[src/rtl/lcd_pkg.sv]
// rtl/lcd_pkg.sv - shared types and constants for the character-LCD sequencer
//
// Purpose: sequencer state encoding, write-phy phase encoding, HD44780 command
// bytes, the four-entry init command ROM and a small sizing helper.
// Ports: none (package).

package lcd_pkg;

  typedef enum logic [2:0] {
    ST_POWERUP,
    ST_INIT,
    ST_ADDR1,
    ST_FETCH,
    ST_WCHAR,
    ST_ADDR2
  } lcd_state_e;

  typedef enum logic [1:0] {
    PH_IDLE,
    PH_SETUP,
    PH_EHIGH,
    PH_GAP
  } phy_phase_e;

  localparam logic [7:0] CMD_FUNC_SET = 8'h38;
  localparam logic [7:0] CMD_DISP_ON  = 8'h0C;
  localparam logic [7:0] CMD_CLEAR    = 8'h01;
  localparam logic [7:0] CMD_ENTRY    = 8'h06;
  localparam logic [7:0] ADDR_LINE1   = 8'h80;
  localparam logic [7:0] ADDR_LINE2   = 8'hC0;

  // Init ROM, entry [0] is sent first.
  localparam logic [3:0][7:0] INIT_ROM = {CMD_ENTRY, CMD_CLEAR, CMD_DISP_ON, CMD_FUNC_SET};

  localparam logic [1:0] INIT_LAST_IDX = 2'd3;
  // The clear command needs the long settle time.
  localparam logic [1:0] CLEAR_IDX     = 2'd2;

  function automatic int max_of3(input int a, input int b, input int c);
    int m;
    m = (a > b) ? a : b;
    return (m > c) ? m : c;
  endfunction

endpackage

[src/rtl/lcd_seq_ctrl_if.sv]
// rtl/lcd_seq_ctrl_if.sv - character-source handshake and LCD bus bundle
//
// Purpose: groups the REQ/ACK character fetch and the HD44780 write bus.
// Signals:
//   CHAR_REQ/CHAR_LINE/CHAR_POS  sequencer -> source request and address
//   CHAR_ACK/CHAR_DATA           source -> sequencer reply
//   LCD_E/LCD_RS/LCD_RW/LCD_DATA sequencer -> display bus
// Modports: master = sequencer side, slave = source/display side.

interface lcd_seq_ctrl_if;

  logic       CHAR_REQ;
  logic       CHAR_LINE;
  logic [3:0] CHAR_POS;
  logic       CHAR_ACK;
  logic [7:0] CHAR_DATA;

  logic       LCD_E;
  logic       LCD_RS;
  logic       LCD_RW;
  logic [7:0] LCD_DATA;

  modport master (
    output CHAR_REQ, CHAR_LINE, CHAR_POS,
    output LCD_E, LCD_RS, LCD_RW, LCD_DATA,
    input  CHAR_ACK, CHAR_DATA
  );

  modport slave (
    input  CHAR_REQ, CHAR_LINE, CHAR_POS,
    input  LCD_E, LCD_RS, LCD_RW, LCD_DATA,
    output CHAR_ACK, CHAR_DATA
  );

endinterface

[src/rtl/lcd_write_phy.sv]
// rtl/lcd_write_phy.sv - one HD44780 write cycle: setup, E high, settle gap
//
// Purpose: on start_i (taken on an enable tick) latches RS/byte and runs
// 1 setup tick, E_TICKS ticks of E=1, then GAP_TICKS (or CLEAR_GAP_TICKS when
// long_gap_i) ticks of E=0. RS/DATA stay put for the whole cycle and beyond.
// Ports:
//   clk_i, rst_i (sync active-high), enable_i (tick)
//   start_i, rs_i, byte_i, long_gap_i  write request
//   lcd_e_o, lcd_rs_o, lcd_data_o      bus drive
//   busy_o                             a cycle is in progress
//   done_o                             last gap tick, combinational; a new
//                                      start on this same edge runs back to back

module lcd_write_phy
  import lcd_pkg::*;
#(
  parameter int E_TICKS         = 2,
  parameter int GAP_TICKS       = 4,
  parameter int CLEAR_GAP_TICKS = 40
) (
  input  logic       clk_i,
  input  logic       rst_i,
  input  logic       enable_i,
  input  logic       start_i,
  input  logic       rs_i,
  input  logic [7:0] byte_i,
  input  logic       long_gap_i,
  output logic       lcd_e_o,
  output logic       lcd_rs_o,
  output logic [7:0] lcd_data_o,
  output logic       busy_o,
  output logic       done_o
);

  localparam int CW = $clog2(max_of3(E_TICKS, GAP_TICKS, CLEAR_GAP_TICKS) + 1);

  phy_phase_e  phase_q;
  logic [CW-1:0] cnt_q;
  logic        e_q;
  logic        rs_q;
  logic [7:0]  data_q;
  logic        long_q;
  logic [CW-1:0] gap_len;

  assign gap_len = long_q ? CW'(CLEAR_GAP_TICKS) : CW'(GAP_TICKS);

  // cnt_q counts 1..N inside the E-high and gap phases, so the terminal
  // compare is against the tick count itself.
  assign done_o = enable_i && (phase_q == PH_GAP) && (cnt_q == gap_len);
  assign busy_o = (phase_q != PH_IDLE);

  always_ff @(posedge clk_i) begin
    if (rst_i) begin
      phase_q <= PH_IDLE;
      cnt_q   <= '0;
      e_q     <= 1'b0;
      rs_q    <= 1'b0;
      data_q  <= 8'h00;
      long_q  <= 1'b0;
    end else if (enable_i) begin
      if (start_i) begin
        phase_q <= PH_SETUP;
        cnt_q   <= '0;
        e_q     <= 1'b0;
        rs_q    <= rs_i;
        data_q  <= byte_i;
        long_q  <= long_gap_i;
      end else begin
        case (phase_q)
          PH_SETUP: begin
            phase_q <= PH_EHIGH;
            e_q     <= 1'b1;
            cnt_q   <= CW'(1);
          end
          PH_EHIGH: begin
            if (cnt_q == CW'(E_TICKS)) begin
              phase_q <= PH_GAP;
              e_q     <= 1'b0;
              cnt_q   <= CW'(1);
            end else begin
              cnt_q <= cnt_q + CW'(1);
            end
          end
          PH_GAP: begin
            if (cnt_q == gap_len) begin
              phase_q <= PH_IDLE;
              cnt_q   <= '0;
            end else begin
              cnt_q <= cnt_q + CW'(1);
            end
          end
          default: begin
            phase_q <= PH_IDLE;
          end
        endcase
      end
    end
  end

  assign lcd_e_o    = e_q;
  assign lcd_rs_o   = rs_q;
  assign lcd_data_o = data_q;

endmodule

[src/rtl/lcd_seq_ctrl.sv]
// rtl/lcd_seq_ctrl.sv - character-LCD power-up, init and endless refresh sequencer
//
// Purpose: waits POWERUP_TICKS, sends the four init commands, then refreshes
// line 1 and line 2 (address + CHARS characters each) forever, fetching each
// character over the REQ/ACK handshake.
// Ports:
//   CLK, RESETN (sync, active-high), ENABLE (timebase tick)
//   bus        master side of lcd_seq_ctrl_if (character fetch + LCD bus)
//   INIT_DONE  sticky once the init commands have been written

module lcd_seq_ctrl
  import lcd_pkg::*;
#(
  parameter int POWERUP_TICKS   = 70,
  parameter int E_TICKS         = 2,
  parameter int GAP_TICKS       = 4,
  parameter int CLEAR_GAP_TICKS = 40,
  parameter int CHARS           = 16
) (
  input  logic           CLK,
  input  logic           RESETN,
  input  logic           ENABLE,
  lcd_seq_ctrl_if.master bus,
  output logic           INIT_DONE
);

  localparam int PW = $clog2(POWERUP_TICKS + 1);

  lcd_state_e    state_q, state_d;
  logic [PW-1:0] pwr_cnt_q;
  logic [1:0]    cmd_idx_q;
  logic          line_q;
  logic [3:0]    pos_q;
  logic [7:0]    char_q;
  logic          init_done_q;

  logic          phy_start;
  logic          phy_rs;
  logic [7:0]    phy_byte;
  logic          phy_long;
  logic          phy_busy;
  logic          phy_done;
  logic          char_req;

  logic          pwr_done;
  logic          last_pos;
  logic [1:0]    cmd_idx_next;

  assign pwr_done     = (pwr_cnt_q == PW'(POWERUP_TICKS));
  assign last_pos     = (pos_q == 4'(CHARS - 1));
  assign cmd_idx_next = cmd_idx_q + 2'd1;

  // State register.
  always_ff @(posedge CLK) begin
    if (RESETN) begin
      state_q <= ST_POWERUP;
    end else begin
      state_q <= state_d;
    end
  end

  // Next-state logic. Only FETCH reacts on non-tick edges.
  always_comb begin
    state_d = state_q;
    case (state_q)
      ST_POWERUP: if (ENABLE && pwr_done) state_d = ST_INIT;
      ST_INIT:    if (phy_done && (cmd_idx_q == INIT_LAST_IDX)) state_d = ST_ADDR1;
      ST_ADDR1:   if (phy_done) state_d = ST_FETCH;
      ST_ADDR2:   if (phy_done) state_d = ST_FETCH;
      ST_FETCH:   if (bus.CHAR_ACK) state_d = ST_WCHAR;
      ST_WCHAR: begin
        if (phy_done) begin
          if (!last_pos)   state_d = ST_FETCH;
          else if (line_q) state_d = ST_ADDR1;
          else             state_d = ST_ADDR2;
        end
      end
      default: state_d = ST_POWERUP;
    endcase
  end

  // Output logic: every write is launched on the same edge that enters its
  // state, so consecutive writes run back to back with no idle tick, except
  // the character write which starts on the first tick after the ACK edge.
  always_comb begin
    phy_start = 1'b0;
    phy_rs    = 1'b0;
    phy_byte  = 8'h00;
    phy_long  = 1'b0;
    char_req  = 1'b0;
    case (state_q)
      ST_POWERUP: begin
        if (ENABLE && pwr_done) begin
          phy_start = 1'b1;
          phy_byte  = INIT_ROM[0];
        end
      end
      ST_INIT: begin
        if (phy_done) begin
          phy_start = 1'b1;
          if (cmd_idx_q == INIT_LAST_IDX) begin
            phy_byte = ADDR_LINE1;
          end else begin
            phy_byte = INIT_ROM[cmd_idx_next];
            phy_long = (cmd_idx_next == CLEAR_IDX);
          end
        end
      end
      ST_FETCH: begin
        char_req = 1'b1;
      end
      ST_WCHAR: begin
        if (ENABLE && !phy_busy) begin
          phy_start = 1'b1;
          phy_rs    = 1'b1;
          phy_byte  = char_q;
        end else if (phy_done && last_pos) begin
          phy_start = 1'b1;
          phy_byte  = line_q ? ADDR_LINE1 : ADDR_LINE2;
        end
      end
      default: begin
      end
    endcase
  end

  // Counters, latched character and init flag.
  always_ff @(posedge CLK) begin
    if (RESETN) begin
      pwr_cnt_q   <= '0;
      cmd_idx_q   <= 2'd0;
      line_q      <= 1'b0;
      pos_q       <= 4'd0;
      char_q      <= 8'h00;
      init_done_q <= 1'b0;
    end else begin
      case (state_q)
        ST_POWERUP: begin
          if (ENABLE && !pwr_done) pwr_cnt_q <= pwr_cnt_q + PW'(1);
        end
        ST_INIT: begin
          if (phy_done) begin
            cmd_idx_q <= cmd_idx_next;
            if (cmd_idx_q == INIT_LAST_IDX) begin
              init_done_q <= 1'b1;
              line_q      <= 1'b0;
              pos_q       <= 4'd0;
            end
          end
        end
        ST_FETCH: begin
          if (bus.CHAR_ACK) char_q <= bus.CHAR_DATA;
        end
        ST_WCHAR: begin
          if (phy_done) begin
            if (!last_pos) begin
              pos_q <= pos_q + 4'd1;
            end else begin
              line_q <= ~line_q;
              pos_q  <= 4'd0;
            end
          end
        end
        default: begin
        end
      endcase
    end
  end

  lcd_write_phy #(
    .E_TICKS         (E_TICKS),
    .GAP_TICKS       (GAP_TICKS),
    .CLEAR_GAP_TICKS (CLEAR_GAP_TICKS)
  ) u_phy (
    .clk_i      (CLK),
    .rst_i      (RESETN),
    .enable_i   (ENABLE),
    .start_i    (phy_start),
    .rs_i       (phy_rs),
    .byte_i     (phy_byte),
    .long_gap_i (phy_long),
    .lcd_e_o    (bus.LCD_E),
    .lcd_rs_o   (bus.LCD_RS),
    .lcd_data_o (bus.LCD_DATA),
    .busy_o     (phy_busy),
    .done_o     (phy_done)
  );

  assign bus.LCD_RW    = 1'b0;
  assign bus.CHAR_REQ  = char_req;
  assign bus.CHAR_LINE = line_q;
  assign bus.CHAR_POS  = pos_q;
  assign INIT_DONE     = init_done_q;

endmodule

[src/flat_wrapper.sv]
// flat-port wrapper written by rule: the top's interface ports become plain ports
module lcd_seq_ctrl_flat import lcd_pkg::*;
#(
  parameter int POWERUP_TICKS   = 70,
  parameter int E_TICKS         = 2,
  parameter int GAP_TICKS       = 4,
  parameter int CLEAR_GAP_TICKS = 40,
  parameter int CHARS           = 16
)
  (CLK, RESETN, ENABLE, INIT_DONE, bus_CHAR_REQ, bus_CHAR_LINE, bus_CHAR_POS, bus_LCD_E, bus_LCD_RS, bus_LCD_RW, bus_LCD_DATA, bus_CHAR_ACK, bus_CHAR_DATA);
  lcd_seq_ctrl_if bus_i ();
  input  logic CLK;
  input  logic RESETN;
  input  logic ENABLE;
  output logic INIT_DONE;
  output wire logic [$bits(bus_i.CHAR_REQ)-1:0] bus_CHAR_REQ;
  output wire logic [$bits(bus_i.CHAR_LINE)-1:0] bus_CHAR_LINE;
  output wire logic [$bits(bus_i.CHAR_POS)-1:0] bus_CHAR_POS;
  output wire logic [$bits(bus_i.LCD_E)-1:0] bus_LCD_E;
  output wire logic [$bits(bus_i.LCD_RS)-1:0] bus_LCD_RS;
  output wire logic [$bits(bus_i.LCD_RW)-1:0] bus_LCD_RW;
  output wire logic [$bits(bus_i.LCD_DATA)-1:0] bus_LCD_DATA;
  input wire logic [$bits(bus_i.CHAR_ACK)-1:0] bus_CHAR_ACK;
  input wire logic [$bits(bus_i.CHAR_DATA)-1:0] bus_CHAR_DATA;
  assign bus_CHAR_REQ = bus_i.CHAR_REQ;
  assign bus_CHAR_LINE = bus_i.CHAR_LINE;
  assign bus_CHAR_POS = bus_i.CHAR_POS;
  assign bus_LCD_E = bus_i.LCD_E;
  assign bus_LCD_RS = bus_i.LCD_RS;
  assign bus_LCD_RW = bus_i.LCD_RW;
  assign bus_LCD_DATA = bus_i.LCD_DATA;
  assign bus_i.CHAR_ACK = bus_CHAR_ACK;
  assign bus_i.CHAR_DATA = bus_CHAR_DATA;
  lcd_seq_ctrl #(.POWERUP_TICKS(POWERUP_TICKS), .E_TICKS(E_TICKS), .GAP_TICKS(GAP_TICKS), .CLEAR_GAP_TICKS(CLEAR_GAP_TICKS), .CHARS(CHARS)) u_core (.CLK(CLK), .RESETN(RESETN), .ENABLE(ENABLE), .bus(bus_i), .INIT_DONE(INIT_DONE));
endmodule
[config.mk]
export PLATFORM = ihp-sg13g2
export DESIGN_NAME = lcd_seq_ctrl_flat
export DESIGN_NICKNAME = d
export VERILOG_FILES = /design/src/rtl/lcd_pkg.sv /design/src/rtl/lcd_seq_ctrl_if.sv /design/src/rtl/lcd_write_phy.sv /design/src/rtl/lcd_seq_ctrl.sv /design/src/flat_wrapper.sv
export SDC_FILE = /design/constraint.sdc
export NUM_CORES = 1
export LEC_CHECK = 0
export ABC_AREA = 1
export ABC_CLOCK_PERIOD_IN_PS = 1200
export BUFFER_PORTS_ARGS = -buffer_cell sg13g2_buf_2
export CAP_MARGIN = 40
export CORE_MARGIN = 25
export CORE_UTILIZATION = 53
export DETAILED_ROUTE_END_ITERATION = 8
export HOLD_SLACK_MARGIN = 0.03
export PLACE_DENSITY = 0.78
export RECOVER_POWER = 100
export SLEW_MARGIN = 20
export SYNTH_ARGS = -nofsm -noshare
export SYNTH_HDL_FRONTEND = slang
export SYNTH_SLANG_ARGS = --single-unit
[constraint.sdc]
create_clock -name CLK -period 1.2 [get_ports CLK]
set_input_delay 0.24 -clock CLK [delete_from_list [all_inputs] [get_ports CLK]]
set_output_delay 0.24 -clock CLK [all_outputs]
set_load 0.05 [all_outputs]
; Yosys cells after proc, flatten, opt, wreduce, memory -nomap -nowiden
; Cells that the tools add are included.
[word_totals]
register_bits = 45
output_inout_bits = 18
input_bits = 12
wordCells = 119
[op_classes]
n_eq_ne = 24
n_addsub = 4
n_mux = 50
bitwise_logic = 1
n_lt_le_gt_ge = 1
reduce_logical = 26
[op_table]
columns = op, n
row1 = 8-bit two-way mux, 5
row2 = 6-bit two-way mux, 5
row3 = 8-bit one-hot mux with 3 select lines, 1
row4 = 3-bit two-way mux, 7
row5 = 6-bit one-hot mux with 3 select lines, 1
row6 = 8-bit binary-select mux with 2-bit select, 1
row7 = 1-bit two-way mux, 16
row8 = 4-bit two-way mux, 4
row9 = 3-bit one-hot mux with 5 select lines, 1
row10 = 2-bit by 1-bit inequality test with 1-bit output (second input constant), 7
row11 = 2-bit AND reduction, 5
row12 = 5-bit AND reduction, 2
row13 = 3-bit AND reduction, 3
row14 = 2-bit == test (second input constant), 4
row15 = 4-bit one-hot mux with 2 select lines, 1
row16 = 7-bit by 1-bit adder with 7-bit output (second input constant), 1
row17 = 7-bit == test (second input constant), 1
row18 = 1-bit logical AND, 7
row19 = 7-bit two-way mux, 1
row20 = 6-bit by 1-bit adder with 6-bit output (second input constant), 1
row21 = 3-bit by 2-bit == test with 1-bit output (second input constant), 2
row22 = 3-bit == test (second input constant), 2
row23 = 6-bit by 2-bit == test with 1-bit output (second input constant), 1
row24 = 6-bit == test, 1
row25 = 21 further kinds, 26

; Longest topological paths before layout
; Gate-level depths: netlist of the first run.
[depth]
depth_word = 9
ltp_mapped = 13
mapped_depth_nobuf = 13

; Cells and area by module
; Synthesis of the first run repeated with hierarchy kept, for this count alone.
[unflattened]
hier_cells = 330
area_unflattened_um2 = 4599.5
[modules_own_cells]
columns = module, cells_each, instances, area_per_inst_um2
row1 = lcd_seq_ctrl, 200, 1, 2797.8
row2 = lcd_write_phy, 130, 1, 1801.7

; Least setup slack after synthesis of the first run
; OpenSTA, ideal clock, no wires.
[synth_path]
path_kind = flip-flop to flip-flop
from = reg u_core.state_q[0]
to = reg u_core.char_q[6]
stages_incl_launch_ff = 7
path_buffers = 1
required_ns = 1.074
setup_ns = 0.126
synth_period_minus_slack_ns = 1.650
setup_slack_ns = -0.450
arrival_ns = 1.523
cell_sequence = dfrbpq_1 inv_1 nor3_1 nand2_1 buf_1 o21ai_1 a21oi_1
[synth_via]
elab_chain_cells = 2
[synth_rtl]
columns = item, line_no
row1 = "start, declared", lcd_seq_ctrl.sv:29  ; lcd_state_e state_q, state_d;
row2 = "start signal, assigned", lcd_seq_ctrl.sv:58  ; state_q <= state_d;
row3 = 3-bit by 2-bit == test with 1-bit output, lcd_seq_ctrl.sv:137  ; case (state_q)
row4 = 2-bit AND reduction (no line), n/a
row5 = "end signal, assigned", lcd_seq_ctrl.sv:152  ; if (bus.CHAR_ACK) char_q <= bus.CHAR_DATA;
row6 = "end, declared", lcd_seq_ctrl.sv:34  ; logic [7:0] char_q;
; Every way passes these cells.
; A chain may end at the register's enable or synchronous reset.

; Worst setup path after layout of the first run
[layout_path]
from = reg u_core.u_phy.cnt_q[0]
to = reg u_core.u_phy.cnt_q[5]
[layout_via]
elab_chain_cells = 8
elab_cells_between_ends = 15
[layout_rtl]
columns = item, line_no
row1 = "start, declared", lcd_write_phy.sv:38  ; logic [CW-1:0] cnt_q;
row2 = "start signal, assigned", lcd_write_phy.sv:81  ; cnt_q <= cnt_q + CW'(1);
row3 = "start signal, assigned", lcd_write_phy.sv:89  ; cnt_q <= cnt_q + CW'(1);
row4 = 6-bit == test, "lcd_write_phy.sv:49, lcd_write_phy.sv:85"
row5 = 1-bit logical AND, lcd_write_phy.sv:49  ; assign done_o = enable_i && (phase_q == PH_GAP) && (cnt_q == gap_len);
row6 = 1-bit logical AND, lcd_seq_ctrl.sv:117  ; end else if (phy_done && last_pos) begin
row7 = 1-bit two-way mux, lcd_seq_ctrl.sv:117
row8 = 1-bit two-way mux, lcd_seq_ctrl.sv:113  ; if (ENABLE && !phy_busy) begin
row9 = 1-bit one-hot mux with 3 select lines, lcd_seq_ctrl.sv:91  ; case (state_q)
row10 = 4-bit nonzero test (no line), n/a
row11 = 2-bit AND reduction (no line), n/a
; Parallel ways exist; a longest one is shown, timed or not.

==> results of run 1 <==
-- flip-flops by register name, indices dropped and copies added (netlist names) --
name	count
u_core.u_phy.phase_q	2
u_core.u_phy.cnt_q	6
u_core.cmd_idx_q	2
u_core.u_phy.lcd_e_o	1
u_core.u_phy.long_q	1
u_core.char_q	8
u_core.state_q	3
u_core.bus.CHAR_LINE	1
u_core.bus.CHAR_POS	4
u_core.u_phy.lcd_rs_o	1
u_core.pwr_cnt_q	7
u_core.INIT_DONE	1
u_core.u_phy.lcd_data_o	8
-- timing repair --
item,in CTS,in global routing
pin swaps,13,14
setup endpoints to repair,26,39
gates cloned,0,0
gates resized for setup,22,41
setup buffers,6,6
-- Yosys cell counts, drive strengths merged --
cell type  instances
xor2               2
inv               46
nand2             61
nand4              3
tiehi              1
nor2              41
a22oi              4
nor2b             13
tielo              1
a221oi             2
and2               1
o21ai             17
nor3              16
xnor2              1
dfrbpq            45
and3               1
nand2b             4
buf                9
nand3             11
a21oi             43
-- cells in the final DEF, fill, tap and decap left out, drive strengths merged, types with 2 or more instances in the layout --
cell / count
buf: 127
nand2: 61
inv: 49
tiehi: 45
dfrbpq: 45
a21oi: 43
nor2: 41
o21ai: 17
nor3: 16
nor2b: 13
nand3: 11
a22oi: 4
nand2b: 4
nand4: 3
a221oi: 2
xor2: 2
-- critical path: cells and delay by family, from the launching register on --
family	cells	cell delay [ns]
buf+inv	3	0.26
simple gates	8	0.54
flops	1	0.20
compound gates	2	0.14
-- layout make-up --
cell class / instances / share of cell area, %
Sequential cell: 45 / 36.71
Multi-Input combinational cell: 220 / 35.18
Timing Repair Buffer: 114 / 14.88
Tie cell: 46 / 5.509
Inverter: 46 / 4.820
Clock buffer: 13 / 2.635
Clock inverter: 3 / 0.2695
-- per-stage QoR --
stage          instances  hold slack [ns]  total power, mW
6_report             487           0.2038            3.642
5_1_grt              487           0.1682            3.815
4_1_cts              481           0.1750            3.596
3_5_place_dp         459           0.2820            2.873
3_3_place_gp         459           0.2771            2.858
2_1_floorplan        366           0.2644            2.659
-- power by group through the flow --
stage               logic (mW)  clock network [mW]  registers [mW]
detailed placement       0.652                   0            2.22
global route             0.862               0.751            2.20
global placement         0.641                   0            2.22
finish                   0.777               0.666            2.20
floorplan                0.423                   0            2.24
CTS                      0.708               0.690            2.20
-- per-layer routing --
metal	share of wire (%)	GRT usage, %
Metal5	0	0
Metal2	60	17.41
Metal4	2.8	0
Metal3	37	8.960
-- worst max-delay path by stage --
stage | startpoint | cells after the start | slack [ns] | end
floorplan | u_core.u_phy.cnt_q[1] | 12 | -0.03 | u_core.u_phy.cnt_q[5]
global placement | ENABLE | 13 | -0.09 | u_core.u_phy.cnt_q[5]
detailed placement | ENABLE | 13 | -0.12 | u_core.u_phy.cnt_q[5]
CTS | u_core.u_phy.cnt_q[0] | 12 | -0.03 | u_core.u_phy.cnt_q[5]
global route | u_core.state_q[2] | 12 | -0.16 | u_core.u_phy.phase_q[1]
finish | u_core.u_phy.cnt_q[0] | 13 | -0.04 | u_core.u_phy.cnt_q[5]
-- cells by family (layout without fill, tap and decap cells) --
logic type      count (synthesis)  after routing  synth area share [%]
compound gates                 66             66                 14.09
xor+xnor                        3              3                0.9608
simple gates                  151            151                 28.10
buf+inv                        55            176                 7.887
other cells                     2             46                0.3203
flops                          45             45                 48.64
==> results.md, run 1 <==
- Outcome: finished, violations left
- Critical setup path kind: reg -> reg
- CTS tree: done
- Net switching power: 0.8290 mW
- Post-synthesis cell count: 322
- Nets@finish: 494
- Series of cell instances along the critical path: nor2_2, nand2_2, nor2_2, nand2_2, nor2b_2, nand3_1, buf_1, nand2_2, o21ai_1, buf_8, inv_8, nand2_2, a21oi_2
- Post-synth design cell area: 0.004532 sq mm
- Cell depth of the worst hold path: 2
- Sequential cell area: 0.002224 sq mm
- Routed vias/inst: 5.006
- Achievable Freq: 0.8033 GHz
- Switch share: 22.76%
- Post-synth top area cell: sg13g2_dfrbpq_1
- Required arrival time at the worst endpoint: 1.31 ns
- Startpoint of the most critical register-to-register path: u_core.u_phy.cnt_q[0]
- Initial standard-cell utilization of the core: 54.49%
- Metal2 wire length: 5.471 mm
- Pins over their fanout limit: 0
- Post-place instance area: 0.005623 sq mm
- RSZ-0062 raised after global routing: yes
- Fin worst setup slack: -0.04487 ns
- Floorplan die area: 0.02030 sq mm
- I/O pin count: 30
- Metal3 wire len: 3.322 mm
- Final setup viols: 13
- Number of diodes: 0
- Crit-path max FO: 8
- Fin crit share: 103.7%
- Crit path arrival time: 1.36 ns
- Total vias in the final route: 2438
- Internal power contribution: 2.813 mW
- Number of DRC violations after detailed routing: 0
- Failing checks: setup timing
- Fill cells: 401
- Worst-case hold path end point: u_core.INIT_DONE
- Number of DRC markers after the initial detailed-route iteration: 220
- CTS Buf Count: 9
- Number of cell instances on the worst register-to-register path: 13
- Core footprint: 0.008317 sq mm
- First-pass GRT wire length: 14.33 mm
- Static leakage power: 169.2 nW
- Delay of the slowest critical-path stage: 0.20 ns
- Vias in the first global route: 2486
- Critical Path Sink Type: flip-flop
- Hold Path Class: in -> reg
- Count of H-tree levels built during CTS: 3
- Die Width: 142.5 um
- CTS max path bufs: 2
- Slowest stage cell, crit path: sg13g2_dfrbpq_2
- Setup WS pre-CTS: -0.1181 ns
- Largest cells by area after synthesis: sg13g2_dfrbpq_1, sg13g2_nand2_1, sg13g2_a21oi_1
- Count of buffers inserted at the top-level ports: 28
- Antenna-violating nets left: 0
- Max-Slew Margin vs Limit: 90.51%
- Number of max-cap violations: 0
- Hold Vio Cnt, Final: 0
- Total number of yosys warnings: 1
- Wire per inst: 18.59 um
- Worst reg2reg setup slack: -0.04 ns
- Root cell of the clock tree: sg13g2_buf_4
- Clock network fraction of design power: 18.3%
- Combinational share of power: 21.3%
- Sequential area share after synthesis: 48.64%
- Routed wire length on Metal4: 257 um
- Worst setup skew after layout: 0.003987 ns
- Peak supply drop: 9.981 mV
- Beginning of the worst hold path: RESETN
- Number of iterations in the first detailed-routing pass: 4
- Insertion delay of the later-clocked pin in the worst-skew pair: 0.23 ns
- Cts-stage hold buffer count: 0
- Syn-to-layout area delta: 33.71%
- Initial antenna violation count: 0
- Summed area of non-filler cells in the final layout: 0.006060 sq mm
- Detailed Place HPWL: 6.964 mm
- Cell Pwr Density: 601.1 mW/mm^2
- Count of standard-cell rows: 24
- Area of the multi-input gates: 0.002132 sq mm
- Maximum number of pins on one net before global-route repair: 9
- Height of the die: 142.5 um
- Global route overflow: 0
- Avg Cell Area, Syn: 14.08 sq um
- Tap Cells: 0
- Flop pwr share: 60.4%
- Tightest Pin Transition: 0.2380 ns
- Number of max-slew violations in the final report: 0
- Final Util: 72.86%
- Global-route usage over all layers: 6.336%
- Clock transition at the registers of the reported paths: 0.05 ns
- Total number of clock tree sinks: 45
- Fraction of final layout cells with drive strength greater than 1: 24.85%
- Routed wire length: 9.052 mm
- Critical Path Source Type: flip-flop
- Number of register bits inferred by synthesis: 45
- Post-synth top area share: 48.64%
- Min cycle time layout: 1.245 ns
- Cell repeated most along the worst path: sg13g2_nand2_2
- Distinct cell type count after synthesis: 30
- Routability-driven placement congestion ratio: 0.4629
- R2r endpoint: u_core.u_phy.cnt_q[5]
- Setup tns final: -0.3308 ns
(Power assumes the default switching activity.)
==> run 2, diff against run 1 <==
--- a/config.mk
+++ b/config.mk
@@ -6,14 +6,14 @@
 export NUM_CORES = 1
 export LEC_CHECK = 0
 export ABC_AREA = 1
-export ABC_CLOCK_PERIOD_IN_PS = 1200
+export ABC_CLOCK_PERIOD_IN_PS = 1570
 export BUFFER_PORTS_ARGS = -buffer_cell sg13g2_buf_2
 export CAP_MARGIN = 40
 export CORE_MARGIN = 25
-export CORE_UTILIZATION = 53
+export CORE_UTILIZATION = 55
 export DETAILED_ROUTE_END_ITERATION = 8
 export HOLD_SLACK_MARGIN = 0.03
-export PLACE_DENSITY = 0.78
+export PLACE_DENSITY = 0.77
 export RECOVER_POWER = 100
 export SLEW_MARGIN = 20
 export SYNTH_ARGS = -nofsm -noshare
==> constraint.sdc (replaced) <==
create_clock -name CLK -period 1.57 [get_ports CLK]
set_input_delay 0.314 -clock CLK [delete_from_list [all_inputs] [get_ports CLK]]
set_output_delay 0.314 -clock CLK [all_outputs]
set_load 0.05 [all_outputs]
==> run 2 against run 1 <==
Effect of this change:
- the flow now finishes without violations
- wire length fell by 14%
- die area is 2.4% lower
- non-clock buffer count fell by 71
- combinational power fell by 48%
- clock skew increased by 0.0040 ns
- cell count down 15%
- register-to-register slack better by 0.22 ns
- first-iteration DRC count shrank 39%
- hold slack better by 0.053 ns
- sequential power is 24% lower
- clock power shrank 28%
- critical endpoint is now u_core.u_phy.phase_q[1]
==> results.md, run 2 (synthesized netlist as in run 1, its figures left out) <==
- Startpoint of the most critical register-to-register path: u_core.u_phy.cnt_q[3]
- Root cell of the clock tree: sg13g2_buf_4
- Antenna-violating nets left: 0
- Cell depth of the worst hold path: 2
- Worst-case hold path end point: u_core.INIT_DONE
- Number of DRC violations after detailed routing: 0
- Count of buffers inserted at the top-level ports: 28
- Fraction of final layout cells with drive strength greater than 1: 10.44%
- Peak supply drop: 4.438 mV
- Beginning of the worst hold path: RESETN
- Clock transition at the registers of the reported paths: 0.05 ns
- Number of cell instances on the worst register-to-register path: 12
- Number of iterations in the first detailed-routing pass: 4
- Routed wire length: 7.807 mm
- Static leakage power: 178.9 nW
- Most used cells in the layout excluding fill and tap cells: sg13g2_nand2_1, sg13g2_inv_1, sg13g2_dfrbpq_1, sg13g2_tiehi, sg13g2_a21oi_1
- Hold Path Class: in -> reg
- Total vias in the final route: 2183
- Count of H-tree levels built during CTS: 3
- Maximum number of pins on one net before global-route repair: 9
- Number of diodes: 0
- Fin crit share: 88.89%
- Outcome: completed
- Number of max-slew violations in the final report: 0
- Routability-driven placement congestion ratio: 0.4983
- Count of standard-cell rows: 23
- Global route overflow: 0
- CTS max path bufs: 2
- Tap Cells: 0
- Core footprint: 0.007845 sq mm
- Wire per inst: 18.95 um
- Max-Slew Margin vs Limit: 89.27%
- Initial standard-cell utilization of the core: 57.77%
- Final std cells w/o fill: 412
- Pins over their fanout limit: 0
- Min cycle time layout: 1.396 ns
- Final setup viols: 0
- Routed vias/inst: 5.299
- Total number of clock tree sinks: 45
- Cell Pwr Density: 491.7 mW/mm^2
- RSZ-0062 raised after global routing: no
- Inst Count DP: 400
- Syn-to-layout area delta: 15.17%
- Tightest Pin Transition: 0.2692 ns
- Final hold slack: 0.2572 ns
- Die Width: 140.8 um
- Critical Path Source Type: flip-flop
- Fin worst setup slack: 0.1745 ns
- CTS tree: done
- CTS Buf Count: 9
- Worst setup skew after layout: 0.008017 ns
- Critical Path Sink Type: flip-flop
- Crit-path max FO: 6
- Number of max-cap violations: 0
- Cts-stage hold buffer count: 0
- Number of DRC markers after the initial detailed-route iteration: 134
- Insertion delay of the later-clocked pin in the worst-skew pair: 0.23 ns
- I/O pin count: 30
- Worst reg2reg setup slack: 0.17 ns
- Required arrival time at the worst endpoint: 1.68 ns
- Most frequent standard cell in the layout excluding fill and tap cells: sg13g2_nand2_1
- Sum of internal, switching and leakage power: 2.567 mW
- R2r endpoint: u_core.u_phy.phase_q[1]
- Fill cells: 428
- Height of the die: 140.8 um
- Critical setup path kind: reg -> reg
- Achievable Freq: 0.7166 GHz
- Crit path arrival time: 1.51 ns
- Detailed Place HPWL: 6.291 mm
- Hold Vio Cnt, Final: 0
- Setup tns final: 0 ns
- Nets@finish: 423
- Global-route usage over all layers: 5.822%
- Floorplan die area: 0.01982 sq mm
- Initial antenna violation count: 0
- Critical path origin: u_core.u_phy.cnt_q[3]
- Vias in the first global route: 2290
- First-pass GRT wire length: 13.16 mm
- Setup WS pre-CTS: 0.08426 ns
-- run 2: cell count changes in the layout (fill, tap and decap cells not counted), moves of 4 or more --
cell             previous run  this run
sg13g2_dfrbpq_2            11         0
sg13g2_buf_1               91        31
sg13g2_nor2_2              13         3
sg13g2_nand2_2             24         4
sg13g2_a21oi_1             30        40
sg13g2_dfrbpq_1            34        45
sg13g2_inv_2                7         3
sg13g2_nand2_1             37        57
sg13g2_a21oi_2             13         3
sg13g2_buf_2               24        12
sg13g2_nor2_1              28        38
sg13g2_inv_1               38        45
-- run 2: worst max path at each step --
stage / to / slack [ns] / depth (start not counted)
finish: u_core.u_phy.phase_q[1] / 0.17 / 12
global route: u_core.u_phy.cnt_q[5] / 0.03 / 10
CTS: u_core.u_phy.cnt_q[1] / 0.15 / 11
detailed placement: u_core.u_phy.cnt_q[1] / 0.08 / 12
global placement: u_core.u_phy.lcd_rs_o / 0.13 / 12
floorplan: u_core.u_phy.cnt_q[5] / 0.19 / 11
-- run 2: routing by layer --
layer | GRT usage, % | wire [um] | up-vias
Metal5 | 0 | 37 | -
Metal2 | 14.02 | 4072 | 945
Metal4 | 0 | 170 | 3
Metal3 | 9.734 | 3526 | 31
Metal1 | - | - | 1204
-- run 2: where the power goes --
part           total (mW)  internal (mW)  switching [mW]
sequential           1.68           1.64          0.0346
clock               0.482          0.217           0.265
combinational       0.405          0.150           0.255
total                2.57           2.01           0.554
-- run 2: what timing repair did --
action | 4_1_cts | 5_1_grt
gates resized for setup | 0 | 2
setup buffers | 0 | 0
endpoints found under the setup margin | 0 | 6
endpoints found under the hold margin | 0 | 0
-- run 2: final cells by class --
class / instances / area, sq um / area share [%]
sequential: 45 / 2205 / 42.23
inverter: 46 / 261.3 / 5.005
clock inverter: 3 / 16.33 / 0.3128
tie: 46 / 333.8 / 6.396
timing repair buffer: 43 / 333.9 / 6.396
clock buffer: 9 / 130.6 / 2.503
multi-input combinational: 220 / 1940 / 37.16
-- run 2: metrics by stage --
stage	cell area, sq um	utilization (%)
after floorplan	4859	-
after global placement	5126	65.33
after global routing	5220	66.54
after detailed placement	5126	65.33
final	5220	66.54
after CTS	5273	67.21
-- run 2: worst max-delay path, cell delays in order, from the launching register on --
cell	delay, ns
sg13g2_dfrbpq_1	0.23
sg13g2_nor2_2	0.08
sg13g2_nand2b_1	0.07
sg13g2_nand2_1	0.07
sg13g2_nand2_2	0.07
sg13g2_nor2b_2	0.11
sg13g2_nand3_1	0.14
sg13g2_buf_1	0.14
sg13g2_nand3_1	0.08
sg13g2_nand3_1	0.11
sg13g2_nand2_1	0.05
sg13g2_nand2_1	0.05
sg13g2_nor2b_1	0.06
==> run 3, diff against run 2 <==
--- a/config.mk
+++ b/config.mk
@@ -15,6 +15,7 @@
 export HOLD_SLACK_MARGIN = 0.03
 export PLACE_DENSITY = 0.77
 export RECOVER_POWER = 100
+export SETUP_SLACK_MARGIN = 0.5
 export SLEW_MARGIN = 20
 export SYNTH_ARGS = -nofsm -noshare
 export SYNTH_HDL_FRONTEND = slang
==> run 3 against run 2 <==
Effect of this change:
- via count grew 21%
- register-to-register slack lost 0.06 ns
- count of clock-buffer cells in the layout grew 4
==> results.md, run 3 (synthesized netlist as in run 1, its figures left out) <==
- Metal2 global-route usage: 16.81%
- Routed wire length on Metal4: 772 um
- Final setup viols: 0
- Floorplan die area: 0.01982 sq mm
- Static leakage power: 135.7 nW
- Hold Vio Cnt, Final: 0
- Most used cells in the layout excluding fill and tap cells: sg13g2_buf_1, sg13g2_tiehi, sg13g2_nand2_1, sg13g2_inv_1, sg13g2_dfrbpq_1
- Initial antenna violation count: 0
- Number of DRC violations after detailed routing: 0
- CTS Buf Count: 9
- Peak supply drop: 3.918 mV
- Setup tns final: 0 ns
- Required arrival time at the worst endpoint: 1.68 ns
- Most frequent standard cell in the layout excluding fill and tap cells: sg13g2_buf_1
- Root cell of the clock tree: sg13g2_buf_4
- Tightest Pin Transition: 0.2401 ns
- Number of iterations in the first detailed-routing pass: 4
- I/O pin count: 30
- Achievable Freq: 0.6852 GHz
- Height of the die: 140.8 um
- Global-route track usage on Metal3: 9.680%
- Hold Path Class: in -> reg
- Count of standard-cell rows: 23
- Routed wire length: 10.27 mm
- Worst setup skew after layout: 0.007508 ns
- Tap Cells: 0
- Min cycle time layout: 1.460 ns
- Outcome: completed
- Clock transition at the registers of the reported paths: 0.05 ns
- Fraction of Metal4 tracks used by global routing: 0.1406%
- Sequential cell area: 0.002228 sq mm
- Wire per inst: 20.95 um
- Insertion delay of the later-clocked pin in the worst-skew pair: 0.23 ns
- Number of max-cap violations: 0
- Fin crit share: 92.96%
- First-pass GRT wire length: 14.67 mm
- Cts-stage hold buffer count: 0
- CTS tree: done
- Metal2 wire length: 5.425 mm
- Critical setup path kind: reg -> reg
- RSZ-0062 raised after global routing: yes
- CTS max path bufs: 2
- Number of max-slew violations in the final report: 0
- Initial standard-cell utilization of the core: 57.77%
- Number of diodes: 0
- Core footprint: 0.007845 sq mm
- Vias in the first global route: 2478
- Critical Path Source Type: flip-flop
- Final hold slack: 0.2883 ns
- Max-Slew Margin vs Limit: 90.42%
- Crit path arrival time: 1.57 ns
- Fill cells: 331
- Maximum number of pins on one net before global-route repair: 9
- Total vias in the final route: 2643
- Count of buffers inserted at the top-level ports: 28
- Routed vias/inst: 5.394
- Detailed Place HPWL: 6.289 mm
- Metal3 wire len: 4.021 mm
- Antenna-violating nets left: 0
- Syn-to-layout area delta: 38.43%
- Routability-driven placement congestion ratio: 0.4896
- Cell Pwr Density: 447.3 mW/mm^2
- Global-route usage over all layers: 6.445%
- Die Width: 140.8 um
- Nets@finish: 497
- GR peak layer: Metal2
- Critical Path Sink Type: flip-flop
- Number of DRC markers after the initial detailed-route iteration: 187
- Total number of clock tree sinks: 45
- Area of the multi-input gates: 0.002217 sq mm
- Pins over their fanout limit: 0
- Crit-path max FO: 6
- Global route overflow: 0
- Fraction of final layout cells with drive strength greater than 1: 29.39%
- Count of H-tree levels built during CTS: 3
==> run 3: changes by cell type in the layout (fill, tap and decap cells not counted), moves of 12 or more <==
cell and change:
sg13g2_buf_1 +63, sg13g2_nand2_1 -22, sg13g2_nand2_2 +22, sg13g2_a21oi_1 -17
sg13g2_a21oi_2 +17, sg13g2_dfrbpq_1 -13, sg13g2_dfrbpq_2 +13, sg13g2_inv_1 -12
==> run 3: power breakdown <==
part	switching, mW	internal, mW
combinational	0.345	0.252
clock	0.272	0.245
sequential	0.0385	1.65
total	0.656	2.15
==> run 3: metal layers <==
layer	vias to the layer above	part of all wire (%)
Metal5	-	0.46
Metal2	1155	53
Metal4	4	7.5
Metal3	133	39
Metal1	1351	-
==> run 3: worst paths after layout <==
check,startpoint,to,slack (ns),cells after the start
setup / recovery,u_core.u_phy.long_q,u_core.u_phy.phase_q[0],0.11,13
hold / removal,bus_CHAR_DATA[7],u_core.char_q[7],0.29,3
setup reg to reg,u_core.u_phy.long_q,u_core.u_phy.phase_q[0],0.11,13
hold reg to reg,u_core.u_phy.lcd_e_o,u_core.u_phy.lcd_e_o,0.30,2
==> run 3: what timing repair did <==
item,CTS,global route
resized for setup,64,44
setup endpoints to repair,37,42
setup buffers,47,29
pin swaps,17,16
==> run 3: cell type report <==
| type | count | area share [%] |
|---|---|---|
| Inverter | 46 | 5.032 |
| Timing Repair Buffer | 117 | 15.99 |
| Clock buffer | 13 | 2.545 |
| Multi-Input combinational cell | 220 | 35.34 |
| Clock inverter | 3 | 0.2603 |
| Tie cell | 46 | 5.321 |
| Sequential cell | 45 | 35.51 |
==> run 3: critical path, cell delays in order (launching register included) <==
cell	delay (ns)
sg13g2_dfrbpq_1	0.23
sg13g2_nand3_1	0.15
sg13g2_nand2_2	0.09
sg13g2_nand2_2	0.07
sg13g2_nor2b_2	0.09
sg13g2_nand3_1	0.11
sg13g2_buf_1	0.09
sg13g2_nand2_1	0.10
sg13g2_buf_8	0.11
sg13g2_inv_8	0.03
sg13g2_buf_8	0.07
sg13g2_nand4_1	0.05
sg13g2_nand2_1	0.07
sg13g2_a21oi_1	0.08
==> run 3: per-stage QoR <==
stage / setup slack, ns / util [%] / power [mW] / std cells / cell area [sq um]
floorplan: 0.2745 / - / 2.046 / 366 / 4981
global placement: 0.08758 / 66.26 / 2.120 / 398 / 5198
detailed placement: 0.06759 / 66.26 / 2.128 / 398 / 5198
CTS: 0.3001 / 76.09 / 2.736 / 461 / 5969
global route: 0.02182 / 79.97 / 2.922 / 490 / 6274
finish: 0.1105 / 79.97 / 2.807 / 490 / 6274
